==> src/rtl/branch_resolve.sv <==
// Branch/jump resolution stage: evaluates the condition, computes target and link,
// flags mispredicts and faults, and holds one result behind a valid/ready register.
module branch_resolve #(
   parameter int CNT_W = 16
) (
   input  logic             clk,
   input  logic             reset,
   input  logic             in_valid,
   output logic             in_ready,
   input  logic [1:0]       in_kind,
   input  logic [2:0]       in_funct3,
   input  logic [31:0]      in_rs1,
   input  logic [31:0]      in_rs2,
   input  logic [31:0]      in_pc,
   input  logic [31:0]      in_imm,
   input  logic             in_pred_taken,
   input  logic [31:0]      in_pred_target,
   input  logic             flush,
   output logic             out_valid,
   input  logic             out_ready,
   output logic             out_taken,
   output logic [31:0]      out_next_pc,
   output logic [31:0]      out_link,
   output logic             out_mispredict,
   output logic             out_exception,
   output logic [1:0]       out_cause,
   output logic [CNT_W-1:0] mispredict_count
);

   logic [31:0]      link_c, br_target_c, jalr_sum_c, target_c, next_pc_c;
   logic             cond_c, taken_c, illegal_c, misaligned_c, exception_c, mispredict_c;
   logic [1:0]       cause_c;
   logic             accept, consume;

   logic             valid_reg, taken_reg, mispredict_reg, exception_reg;
   logic [31:0]      next_pc_reg, link_reg;
   logic [1:0]       cause_reg;
   logic [CNT_W-1:0] count_reg;

   always_comb begin
      link_c      = in_pc + 32'd4;
      br_target_c = in_pc + in_imm;
      jalr_sum_c  = in_rs1 + in_imm;
      target_c    = br_target_c;
      cond_c      = 1'b0;
      illegal_c   = 1'b0;
      taken_c     = 1'b0;
      case (in_kind)
         2'b00: begin
            case (in_funct3[2:1])
               2'b00:   cond_c = (in_rs1 == in_rs2);
               2'b10:   cond_c = ($signed(in_rs1) < $signed(in_rs2));
               2'b11:   cond_c = (in_rs1 < in_rs2);
               default: illegal_c = 1'b1;
            endcase
            taken_c = !illegal_c && (cond_c ^ in_funct3[0]);
         end
         2'b01: taken_c = 1'b1;
         2'b10: begin
            taken_c  = 1'b1;
            target_c = {jalr_sum_c[31:1], 1'b0};
         end
         default: illegal_c = 1'b1;
      endcase

      // Illegal encodings never report taken, so they can never also be misaligned.
      misaligned_c = taken_c && (target_c[1:0] != 2'b00);
      exception_c  = illegal_c || misaligned_c;
      cause_c      = illegal_c ? 2'b01 : (misaligned_c ? 2'b10 : 2'b00);
      next_pc_c    = taken_c ? target_c : link_c;
      mispredict_c = !exception_c &&
                     ((taken_c != in_pred_taken) || (taken_c && (target_c != in_pred_target)));
   end

   assign in_ready = !valid_reg || out_ready;
   assign accept   = in_valid && in_ready && !flush;
   assign consume  = valid_reg && out_ready && !flush;

   always_ff @(posedge clk) begin
      if (reset) begin
         valid_reg      <= 1'b0;
         taken_reg      <= 1'b0;
         next_pc_reg    <= 32'd0;
         link_reg       <= 32'd0;
         mispredict_reg <= 1'b0;
         exception_reg  <= 1'b0;
         cause_reg      <= 2'b00;
         count_reg      <= '0;
      end else begin
         if (flush) begin
            valid_reg <= 1'b0;
         end else if (accept) begin
            valid_reg      <= 1'b1;
            taken_reg      <= taken_c;
            next_pc_reg    <= next_pc_c;
            link_reg       <= link_c;
            mispredict_reg <= mispredict_c;
            exception_reg  <= exception_c;
            cause_reg      <= cause_c;
         end else if (consume) begin
            valid_reg <= 1'b0;
         end
         // Count only results actually handed to the consumer; saturate at all-ones.
         if (consume && mispredict_reg && (count_reg != {CNT_W{1'b1}})) begin
            count_reg <= count_reg + 1'b1;
         end
      end
   end

   assign out_valid        = valid_reg;
   assign out_taken        = taken_reg;
   assign out_next_pc      = next_pc_reg;
   assign out_link         = link_reg;
   assign out_mispredict   = mispredict_reg;
   assign out_exception    = exception_reg;
   assign out_cause        = cause_reg;
   assign mispredict_count = count_reg;

endmodule

==> config.mk <==
export PLATFORM = ihp-sg13g2
export DESIGN_NAME = branch_resolve
export DESIGN_NICKNAME = d
export VERILOG_FILES = /design/src/rtl/branch_resolve.sv
export SDC_FILE = /design/constraint.sdc
export NUM_CORES = 1
export LEC_CHECK = 0
export BUFFER_PORTS_ARGS = -buffer_cell sg13g2_buf_4
export CAP_MARGIN = 40
export CORE_MARGIN = 22
export CORE_UTILIZATION = 55
export CTS_CLUSTER_DIAMETER = 150
export DETAILED_ROUTE_END_ITERATION = 8
export PLACE_DENSITY = 0.89
export SETUP_SLACK_MARGIN = 0.1
export SLEW_MARGIN = 20
export SYNTH_ARGS = -nofsm -noshare
export SYNTH_HDL_FRONTEND = slang
export SYNTH_SLANG_ARGS = --single-unit
==> constraint.sdc <==
create_clock -name clk -period 3.7 [get_ports clk]
set_input_delay 0.185 -clock clk [delete_from_list [all_inputs] [get_ports clk]]
set_output_delay 0.185 -clock clk [all_outputs]
set_load 0.01 [all_outputs]
==> results of run 1 <==
[critical path, cell delays in order]
cell and delay, ns:
sg13g2_buf_4 0.08, sg13g2_a22oi_1 0.14, sg13g2_or3_1 0.19, sg13g2_buf_1 0.15
sg13g2_a21oi_2 0.16, sg13g2_or4_1 0.34, sg13g2_nand4_1 0.09, sg13g2_nand4_1 0.20
sg13g2_a221oi_1 0.42, sg13g2_buf_1 0.22, sg13g2_o21ai_1 0.09, sg13g2_and4_1 0.10
sg13g2_a221oi_1 0.16, sg13g2_xor2_1 0.20, sg13g2_xnor2_1 0.11, sg13g2_nor3_2 0.09
sg13g2_nand4_1 0.17, sg13g2_nor3_2 0.10, sg13g2_a221oi_1 0.09
[kinds of logic after synthesis]
| group | synth area share [%] |
|---|---|
| and+or+nand+nor | 37.82 |
| AOI/OAI and AO/OA | 15.38 |
| buffers and inverters | 14.39 |
| xor gates and xnor gates | 11.22 |
| muxes | 2.853 |
| DFF | 18.30 |
| other | 0.03153 |
[layout make-up]
type / instances / area [um2]
Clock inverter: 10 / 54.43
Timing Repair Buffer: 383 / 4645
Inverter: 75 / 410.1
Multi-Input combinational cell: 1527 / 15490
Tie cell: 86 / 624.2
Sequential cell: 86 / 4213
Clock buffer: 17 / 749.3
Fill cell: 2217 / 14780
[state kept, by name, summed over array words and instances (netlist names)]
signal,flops
out_taken,1
out_exception,1
out_valid,1
out_link,32
out_mispredict,1
out_cause,2
out_next_pc,32
mispredict_count,16
[routing by layer]
metal	GRT usage [%]	routed length (um)	vias to the layer above	share of wire [%]
Metal5	0	89	-	0.14
Metal2	34.59	31400	6580	51
Metal3	18.12	25180	816	41
Metal1	-	-	7003	-
Metal4	0.7590	5013	11	8.1
[power by group]
part	switching [W]	total (W)	internal, W
Sequential	0.0000217	0.00134	0.00132
Combinational	0.000638	0.00113	0.000489
Clock	0.000296	0.000951	0.000654
Total	0.000955	0.00342	0.00246
[cell usage in the layout (no fill, tap or decap), types with 28 or more instances in the layout]
cell	count
sg13g2_nand2b_1	35
sg13g2_nand3_1	63
sg13g2_tiehi	86
sg13g2_a21o_1	28
sg13g2_o21ai_1	114
sg13g2_nor4_1	39
sg13g2_xor2_1	65
sg13g2_buf_1	126
sg13g2_nor2b_1	51
sg13g2_a21oi_1	124
sg13g2_nor3_1	110
sg13g2_nand2_1	147
sg13g2_buf_4	257
sg13g2_xnor2_1	113
sg13g2_a221oi_1	46
sg13g2_nor2_1	277
sg13g2_dfrbpq_1	86
sg13g2_and2_1	59
sg13g2_mux2_1	34
sg13g2_or2_1	33
sg13g2_inv_1	84
sg13g2_nand4_1	57
[how the worst max path moves through the flow]
stage                                end      start  slack [ns]  cells after the start
after floorplan           out_mispredict  in_imm[1]        0.95                     22
after global placement    out_mispredict  in_imm[3]        0.41                     19
after detailed placement  out_mispredict   in_pc[2]        0.36                     17
after CTS                 out_mispredict  in_imm[1]        0.66                     17
after global routing      out_mispredict  in_imm[1]        0.35                     19
final                     out_mispredict  in_imm[1]        0.56                     19
[through the flow]
stage                     power [W]  util, %  std cells  hold WS, ns  cell area, um2
final                      0.003420    63.92       2184      0.05893           26180
after CTS                  0.003408    63.92       2184      0.04886           26180
after global placement     0.002421    61.95       2157       0.2895           25380
after global routing       0.003565    63.92       2184      0.04625           26180
after detailed placement   0.002452    61.95       2157       0.2940           25380
after floorplan            0.002169        -       2031       0.2833           23640
==> impl_results.rst, run 1 <==
.. list-table::
   :header-rows: 1

   * - Metric
     - Value
   * - Status
     - complete, but fails checks
   * - Violated checks
     - fanout limit
   * - Mean area per synthesized cell
     - 11.83 um2
   * - TritonCTS clock tree
     - done
   * - Detailed-route via count
     - 14410
   * - Leak Pwr
     - 1079 nW
   * - Number of H-tree levels
     - 4
   * - Worst-case hold path end point
     - out_cause[0]
   * - Number of resized instances in the post-cts repair step
     - 0
   * - DRC violations left
     - 0
   * - Leading post-synthesis cells by cell area
     - sg13g2_dfrbpq_1 18%, sg13g2_nor2_1 8.7%, sg13g2_xnor2_1 7.1%
   * - Wire length of the first global-routing pass
     - 92970 um
   * - Setup Crit Path Kind
     - input pin to register
   * - Arrival time at the worst endpoint
     - 3.30 ns
   * - Area enclosed by the die boundary
     - 0.06179 mm2
   * - Pre-CTS setup slack
     - 0.3582 ns
   * - Total setup violations reported at the end of the flow
     - 0
   * - Num tapcells
     - 0
   * - Time the worst path needs with I/O delays and setup
     - 3.143 ns
   * - Ys flop type
     - sg13g2_dfrbpq_1
   * - Class of the most critical hold timing path
     - input pin to register
   * - Worst R2R Setup Slack
     - 0.89 ns
   * - Hold path cells
     - 2
   * - Fraction of post-synthesis cell area in the top cell type by area
     - 18.30%
   * - Synth cell types
     - 43
   * - Root cell of the clock tree
     - sg13g2_buf_8
   * - Critical R2R Capture
     - out_mispredict
   * - Max-fanout violation count
     - 1
   * - Number of max-capacitance violations reported
     - 0
   * - Setup repair after global routing missed its margin
     - no
   * - Layout overhead on the synthesized area
     - 13.75%
   * - Estimated wirelength of the detail-placed design
     - 52850 um
   * - Final worst-path cycle share
     - 84.94%
   * - Total global routing track utilization
     - 12.88%
   * - Most frequent cells after synthesis
     - 277 x sg13g2_nor2_1, 147 x sg13g2_nand2_1, 132 x sg13g2_buf_1
   * - Total global routing overflow
     - 0
   * - Via count of the first global-routing pass
     - 13190
   * - Clock buffers created by TritonCTS
     - 17
   * - Number of nets in the layout
     - 2347
   * - Setup clock skew after layout
     - 0.005628 ns
   * - Maximum resistive drop on vdd
     - 11.08 mV
   * - Post-CTS setup repair buffer count
     - 0
   * - CTS Hold Buffers Added
     - 0
   * - Startpoint class of the critical path
     - input pin
   * - Total standard cell area after synthesis
     - 0.02302 mm2
   * - Rel. slew slack
     - 81.89%
   * - Ys Warns
     - 1
   * - Vertical die dimension
     - 248.6 um
   * - FF+latch count, synth
     - 86
   * - R2R Path Start
     - out_valid
   * - Clock-pin slew on the worst setup and hold paths
     - 0.03 ns
   * - Floorplan core area
     - 0.04097 mm2
   * - ANT nets after route
     - 0
   * - Number of instances in the synthesized netlist
     - 1946
   * - Total wirelength of the detailed-routed design
     - 61690 um
   * - Launch instance of the worst min-delay path
     - reset
   * - Final hold viol count
     - 0
   * - Total I/O pin count
     - 258
   * - Maximum achievable frequency
     - 318.2 MHz
   * - Standard-cell rows
     - 53
   * - Largest net degree at the start of global routing
     - 17
   * - Pwr per Cell Area
     - 130.6 mW/mm2
   * - Path depth of the worst reg2reg path
     - 16
   * - Initial drt markers
     - 1121
   * - Sequential-to-total area share from yosys stat
     - 18.30%
   * - Tightest Pin Transition
     - 0.4540 ns
   * - Leading area contributor after synthesis
     - sg13g2_dfrbpq_1
   * - Endpoint required time on the critical path
     - 3.86 ns
   * - Clock latency on the worst-skew pair
     - 0.29 ns
   * - Via density per instance
     - 6.598
   * - Final Max Slew Viols
     - 0
   * - Count of input and output buffers
     - 257
   * - Antenna violations before repair
     - 0
   * - First-pass DRT Iterations
     - 5
   * - Routed wire per std cell
     - 28.24 um
   * - Fraction of final layout cells with drive strength greater than 1
     - 14.56%
   * - Clock sink count
     - 86
   * - Die X-Extent
     - 248.6 um
   * - Top fanout value on the critical path
     - 8
   * - Ant diodes
     - 0
   * - Maximum buffer depth of the clock tree
     - 2
   * - Routability congestion estimate
     - 0.5735
   * - Setup crit end kind
     - register
   * - Most frequent cell after synthesis
     - sg13g2_nor2_1
   * - Final setup slack of the worst path
     - 0.5573 ns
   * - Total Negative Setup Slacks
     - 0 ns
   * - Effective utilization at floorplan
     - 56.19%
(Power assumes the default switching activity.)
==> run 2, diff against run 1 <==
ABC_AREA = 1   (was default)
PLACE_DENSITY = 0.93   (was 0.89)
clock period = 3.2 ns   (was 3.7 ns; I/O delays follow)
==> impl_results.rst, run 2 <==
.. list-table::
   :header-rows: 1

   * - Metric
     - Value
   * - Floorplan core area
     - 0.02810 mm2 (-31%)
   * - Leak Pwr
     - 507.6 nW (-53%)
   * - Setup crit end kind
     - register
   * - Maximum resistive drop on vdd
     - 3.623 mV (-67%)
   * - Tightest hold margin
     - 0.06637 ns (+0.007434 ns)
   * - Total wirelength of the detailed-routed design
     - 53100 um (-14%)
   * - Num tapcells
     - 0 (unchanged)
   * - Detailed-routed wire length on Metal3
     - 20970 um (-17%)
   * - FF+latch count, synth
     - 86 (unchanged)
   * - Clock buffers created by TritonCTS
     - 17 (unchanged)
   * - Leading cell types in the layout, fill and taps excluded
     - 352 x sg13g2_nand2_1, 342 x sg13g2_buf_1, 266 x sg13g2_inv_1
   * - Number of nets in the layout
     - 2311 (-1.5%)
   * - TritonCTS clock tree
     - done
   * - Setup repair after global routing missed its margin
     - yes
   * - Antenna violations before repair
     - 0 (unchanged)
   * - Arrival time at the worst endpoint
     - 3.59 ns (+0.29 ns)
   * - Length of routed Metal4 wiring
     - 7155 um (+43%)
   * - Root cell of the clock tree
     - sg13g2_buf_8
   * - Layout overhead on the synthesized area
     - 47.70%
   * - Final hold viol count
     - 0 (unchanged)
   * - Violated checks
     - fanout limit, setup timing
   * - Most frequent cell after synthesis
     - sg13g2_nand2_1
   * - Total placed instance area
     - 0.02167 mm2 (-15%)
   * - Most frequent standard cell in the layout excluding fill and tap cells
     - sg13g2_nand2_1
   * - Cell mode on critical path
     - sg13g2_nand2_2
   * - Die X-Extent
     - 213.2 um (-14%)
   * - Standard-cell rows
     - 44 (-17%)
   * - Total global routing overflow
     - 0 (unchanged)
   * - Clock latency on the worst-skew pair
     - 0.31 ns (+0.02 ns)
   * - Effective utilization at floorplan
     - 56.01% (-0.18 points)
   * - Top fanout value on the critical path
     - 3 (-5)
   * - Slowest cell on crit path
     - sg13g2_o21ai_1
   * - Final Max Slew Viols
     - 0 (unchanged)
   * - Time the worst path needs with I/O delays and setup
     - 3.409 ns
   * - Most frequent cells after synthesis
     - 361 x sg13g2_nand2_1, 256 x sg13g2_inv_1, 150 x sg13g2_a21oi_1
   * - Routability congestion estimate
     - 0.5887 (+2.7%)
   * - Maximum achievable frequency
     - 293.4 MHz
   * - Delay of the slowest critical-path stage
     - 0.16 ns (-0.26 ns)
   * - Leading post-synthesis cells by cell area
     - sg13g2_dfrbpq_1 27%, sg13g2_nand2_1 17%, sg13g2_inv_1 8.9%
   * - Fraction of post-synthesis cell area in the top cell type by area
     - 26.77% (+8.5 points)
   * - Rel. slew slack
     - 77.06% (-4.8 points)
   * - Final worst-path cycle share
     - 106.5%
   * - Pwr per Cell Area
     - 160.4 mW/mm2 (+23%)
   * - Endpoint required time on the critical path
     - 3.39 ns (-0.47 ns)
   * - Dominant delay contributor by cell family on the critical path
     - simple AND/OR/NAND/NOR gates
   * - Placed cell count
     - 2035 (-5.7%)
   * - Synth cell types
     - 32 (-26%)
   * - Vertical die dimension
     - 213.2 um (-14%)
   * - Mean area per synthesized cell
     - 10.77 um2 (-9.0%)
   * - Number of max-capacitance violations reported
     - 0 (unchanged)
   * - ANT nets after route
     - 0 (unchanged)
   * - Area enclosed by the die boundary
     - 0.04544 mm2 (-26%)
   * - Count of input and output buffers
     - 257 (unchanged)
   * - Count of buffering cells on the critical path with inverters included
     - 2 (-1)
   * - Status
     - complete, but fails checks
   * - Estimated wirelength of the detail-placed design
     - 41730 um (-21%)
   * - Final setup slack of the worst path
     - -0.2086 ns (-0.7659 ns)
   * - Number of H-tree levels
     - 4 (unchanged)
   * - Detailed-route via count
     - 12510 (-13%)
   * - Final design area excluding fillers
     - 0.02325 mm2 (-11%)
   * - Sequential-to-total area share from yosys stat
     - 26.77% (+8.5 points)
   * - Via density per instance
     - 5.823 (-12%)
   * - CTS Hold Buffers Added
     - 0 (unchanged)
   * - Total global routing track utilization
     - 14.99% (+2.1 points)
   * - Ant diodes
     - 0 (unchanged)
   * - Setup Crit Path Kind
     - input pin to register
   * - Setup clock skew after layout
     - 0.02131 ns (+0.01568 ns)
   * - DRC violations left
     - 0 (unchanged)
   * - Clock sink count
     - 86 (unchanged)
   * - Length of routed wiring on Metal2
     - 24860 um (-21%)
   * - Fraction of final layout cells with drive strength greater than 1
     - 17.78% (+3.2 points)
   * - Number of instances in the synthesized netlist
     - 1462 (-25%)
   * - Maximum buffer depth of the clock tree
     - 2 (unchanged)
   * - Via count of the first global-routing pass
     - 11450 (-13%)
   * - Wire length of the first global-routing pass
     - 77830 um (-16%)
   * - Startpoint class of the critical path
     - input pin
   * - Total standard cell area after synthesis
     - 0.01574 mm2 (-32%)
   * - Leading area contributor after synthesis
     - sg13g2_dfrbpq_1
   * - Total setup violations reported at the end of the flow
     - 4 (+4)
   * - Total I/O pin count
     - 258 (unchanged)
   * - Initial drt markers
     - 1123 (+0.18%)
   * - Routed wire per std cell
     - 24.72 um (-12%)
   * - Filler cells
     - 1094 (-51%)
   * - Tightest Pin Transition
     - 0.5752 ns (+0.1212 ns)
   * - First-pass DRT Iterations
     - 5 (unchanged)
   * - Ys Warns
     - 1 (unchanged)
   * - Clock-pin slew on the worst setup and hold paths
     - 0.03 ns (about the same)
   * - Post-route non-filler standard cell count
     - 2148 (-1.6%)
   * - Largest net degree at the start of global routing
     - 17 (unchanged)
   * - Ys flop type
     - sg13g2_dfrbpq_1
   * - Class of the most critical hold timing path
     - input pin to register
   * - End-of-flow core utilization
     - 82.73% (+19 points)
   * - Max-fanout violation count
     - 1 (unchanged)
## run 2: area by class of cell
| class | count | area [um2] | share of cell area (%) |
|---|---|---|---|
| multi-input combinational | 1084 | 9841 | 42.33 |
| tie | 86 | 624.2 | 2.685 |
| clock buffer | 17 | 749.3 | 3.223 |
| timing repair buffer | 609 | 6372 | 27.41 |
| sequential | 86 | 4213 | 18.12 |
| clock inverter | 10 | 54.43 | 0.2341 |
| inverter | 256 | 1393 | 5.994 |
## run 2: worst paths after layout
check | depth (start not counted) | slack [ns] | start | to
hold / removal | 3 | 0.07 | in_valid | out_valid
hold reg to reg | 2 | 0.31 | out_link[0] | out_link[0]
setup reg to reg | 17 | 0.75 | mispredict_count[0] | mispredict_count[2]
setup / recovery | 39 | -0.21 | in_imm[0] | out_next_pc[31]
## run 2: cells by family after synthesis
kind of cell              Yosys count  share of synthesized area, %
and+or+nand+nor                   746                         40.21
buffers and inverters             291                         11.23
AOI/OAI and AO/OA                 282                         16.59
DFF                                86                         26.77
xor gates and xnor gates           56                         5.164
other                               1                       0.04611
## run 2: repair_timing
item	CTS	global route
resized for setup	9	18
pin swaps	6	25
gates cloned	0	0
setup buffers	60	26
endpoints found under the setup margin	3	13
## run 2: per-stage QoR
stage	total power, W	setup slack [ns]	setup TNS, ns
final	0.003730	-0.2086	-0.5618
after global routing	0.003880	-0.3659	-1.415
after CTS	0.003684	0.04454	0
after detailed placement	0.002485	-0.3599	-1.417
after global placement	0.002449	-0.2165	-0.5026
after floorplan	0.002050	0.2254	0
## run 2: where the power goes
part           internal [W]  switching, W
clock network      0.000759      0.000397
registers           0.00153     0.0000269
logic              0.000458      0.000558
total               0.00275      0.000983
## run 2: per-layer routing
| metal | share of wire [%] | global-route usage [%] |
|---|---|---|
| Metal2 | 47 | 38.81 |
| Metal3 | 39 | 21.02 |
| Metal4 | 13 | 2.553 |
| Metal5 | 0.21 | 0 |
## run 2: tightest hold or removal path: cells and delay by family
kind                   cells  cell delay [ns]
AOI/OAI and AO/OA          1             0.08
buffers and inverters      2             0.11
==> run 3, diff against run 2 <==
MAX_ROUTING_LAYER = Metal4   (was default)
==> impl_results.rst, run 3 (same netlist as run 2, synthesis figures left out) <==
.. list-table::
   :header-rows: 1

   * - Metric
     - Value
   * - Status
     - complete, but fails checks
   * - Violated checks
     - fanout limit, setup timing
   * - Class of the most critical hold timing path
     - input pin to register
   * - Total setup violations reported at the end of the flow
     - 5 (+1)
   * - Arrival time at the worst endpoint
     - 3.64 ns (+0.05 ns)
   * - End-of-flow core utilization
     - 82.69% (about the same)
   * - Number of nets in the layout
     - 2310 (-0.043%)
   * - ANT nets after route
     - 0 (unchanged)
   * - First-pass DRT Iterations
     - 5 (unchanged)
   * - Cell mode on critical path
     - sg13g2_nand2_2
   * - Final setup slack of the worst path
     - -0.2609 ns (-0.05231 ns)
   * - Fraction of final layout cells with drive strength greater than 1
     - 17.75% (-0.038 points)
   * - Largest net degree at the start of global routing
     - 17 (unchanged)
   * - Most frequent standard cell in the layout excluding fill and tap cells
     - sg13g2_nand2_1
   * - Die X-Extent
     - 213.2 um (unchanged)
   * - Switching power
     - 0.0009867 W (+0.41%)
   * - Count of input and output buffers
     - 257 (unchanged)
   * - Total I/O pin count
     - 258 (unchanged)
   * - Time the worst path needs with I/O delays and setup
     - 3.461 ns (+0.05231 ns)
   * - Total global routing track utilization
     - 20.84% (+5.8 points)
   * - Final worst-path cycle share
     - 108.2% (+1.6 points)
   * - Final hold viol count
     - 0 (unchanged)
   * - Power share of the clock group
     - 31.1% (about the same)
   * - Number of max-capacitance violations reported
     - 0 (unchanged)
   * - TritonCTS clock tree
     - done
   * - Clock buffers created by TritonCTS
     - 17 (unchanged)
   * - Routed wire per std cell
     - 24.65 um (-0.27%)
   * - Pwr per Cell Area
     - 160.7 mW/mm2 (+0.16%)
   * - Seq pwr share
     - 41.7% (about the same)
   * - Vertical die dimension
     - 213.2 um (unchanged)
   * - Rel. slew slack
     - 76.97% (-0.093 points)
   * - Area enclosed by the die boundary
     - 0.04544 mm2 (unchanged)
   * - Antenna violations before repair
     - 0 (unchanged)
   * - Ant diodes
     - 0 (unchanged)
   * - Standard-cell rows
     - 44 (unchanged)
   * - Via density per instance
     - 5.846 (+0.40%)
   * - Slowest cell on crit path
     - sg13g2_o21ai_1
   * - Maximum resistive drop on vdd
     - 3.647 mV (+0.66%)
   * - Setup Crit Path Kind
     - input pin to register
   * - Setup crit end kind
     - register
   * - Layout overhead on the synthesized area
     - 47.63% (about the same)
   * - Placed cell count
     - 2035 (unchanged)
   * - Fraction of power spent switching nets
     - 26.42% (+0.076 points)
   * - Filler cells
     - 1088 (-0.55%)
   * - Estimated wirelength of the detail-placed design
     - 41730 um (unchanged)
   * - Startpoint class of the critical path
     - input pin
   * - Clock-pin slew on the worst setup and hold paths
     - 0.03 ns (about the same)
   * - Root cell of the clock tree
     - sg13g2_buf_8
   * - Overall power consumption
     - 0.003734 W (+0.12%)
   * - Routability congestion estimate
     - 0.7408 (+26%)
   * - Total global routing overflow
     - 0 (unchanged)
   * - Clock sink count
     - 86 (unchanged)
   * - Via count of the first global-routing pass
     - 11490 (+0.38%)
   * - Wire length of the first global-routing pass
     - 78190 um (+0.46%)
   * - Total wirelength of the detailed-routed design
     - 52930 um (-0.32%)
   * - Final Max Slew Viols
     - 0 (unchanged)
   * - Initial drt markers
     - 1089 (-3.0%)
   * - Delay of the slowest critical-path stage
     - 0.17 ns (about the same)
   * - Tightest Pin Transition
     - 0.5775 ns (+0.002334 ns)
   * - Top fanout value on the critical path
     - 3 (unchanged)
   * - Number of H-tree levels
     - 4 (unchanged)
   * - Floorplan core area
     - 0.02810 mm2 (unchanged)
   * - Internal power consumption
     - 0.002747 W (about the same)
   * - Combinational group share of total power
     - 27.3% (about the same)
   * - Maximum achievable frequency
     - 288.9 MHz (-1.5%)
   * - Effective utilization at floorplan
     - 56.01% (unchanged)
   * - Post-route non-filler standard cell count
     - 2147 (-0.047%)
   * - Detailed-route via count
     - 12550 (+0.35%)
   * - Maximum buffer depth of the clock tree
     - 2 (unchanged)
   * - Setup repair after global routing missed its margin
     - yes
   * - Endpoint required time on the critical path
     - 3.38 ns (about the same)
   * - Num tapcells
     - 0 (unchanged)
   * - Leak Pwr
     - 509.5 nW (+0.36%)
   * - Setup clock skew after layout
     - 0.005329 ns (-0.01598 ns)
   * - Clock latency on the worst-skew pair
     - 0.31 ns (about the same)
   * - DRC violations left
     - 0 (unchanged)
   * - Max-fanout violation count
     - 1 (unchanged)
   * - Leading cell types in the layout, fill and taps excluded
     - 352 x sg13g2_nand2_1, 341 x sg13g2_buf_1, 266 x sg13g2_inv_1
run 3: routing by layer:
metal,routed length (um),global-route usage (%)
Metal5,0,-
Metal4,6820,2.376
Metal3,21010,21.00
Metal2,25100,39.08
run 3: path summary, 6_finish.rpt:
path / start / end / slack (ns) / cells past startpoint
worst max-delay path: in_imm[0] / out_mispredict / -0.26 / 41
worst min-delay path: in_valid / out_valid / 0.08 / 3
worst max register to register: mispredict_count[0] / mispredict_count[2] / 0.72 / 17
worst min register to register: out_link[0] / out_link[0] / 0.30 / 2
run 3: area by class of cell:
type	count	area, um2	share of cell area [%]
multi-input cells	1084	9838	42.34
inverters	256	1393	5.997
clock buffers	17	749.3	3.225
flip-flops and latches	86	4213	18.13
tie cells	86	624.2	2.686
clock inverters	10	54.43	0.2342
repair buffers	608	6365	27.39
run 3: repair_timing:
item / CTS / global route
endpoints found under the setup margin: 3 / 13
pin swaps: 6 / 22
setup buffers: 60 / 25
hold buffers: 0 / 0
resized for setup: 9 / 17
run 3: through the flow:
stage	worst slack [ns]	TNS [ns]	area, um2	hold slack [ns]
3_5_place_dp	-0.3599	-1.417	21670	0.2974
4_1_cts	0.04454	0	22990	0.04579
5_1_grt	-0.4277	-1.924	23240	0.06128
2_1_floorplan	0.2254	0	16360	0.2740
3_3_place_gp	-0.2165	-0.5026	21670	0.2952
6_report	-0.2609	-0.8272	23240	0.08173
run 3: power groups by stage:
| stage | clock [W] | combinational (W) | sequential (W) |
|---|---|---|---|
| floorplan | 0 | 0.000480 | 0.00157 |
| global placement | 0 | 0.000884 | 0.00157 |
| detailed placement | 0 | 0.000918 | 0.00157 |
| CTS | 0.00117 | 0.000961 | 0.00155 |
| global route | 0.00121 | 0.00111 | 0.00156 |
| finish | 0.00116 | 0.00102 | 0.00156 |
run 3: critical path, delay by kind of cell:
| family | cells | cell delay, ns |
|---|---|---|
| AOI/OAI and AO/OA | 2 | 0.22 |
| and+or+nand+nor | 36 | 2.97 |
| xor gates and xnor gates | 1 | 0.12 |
| buffers and inverters | 2 | 0.16 |
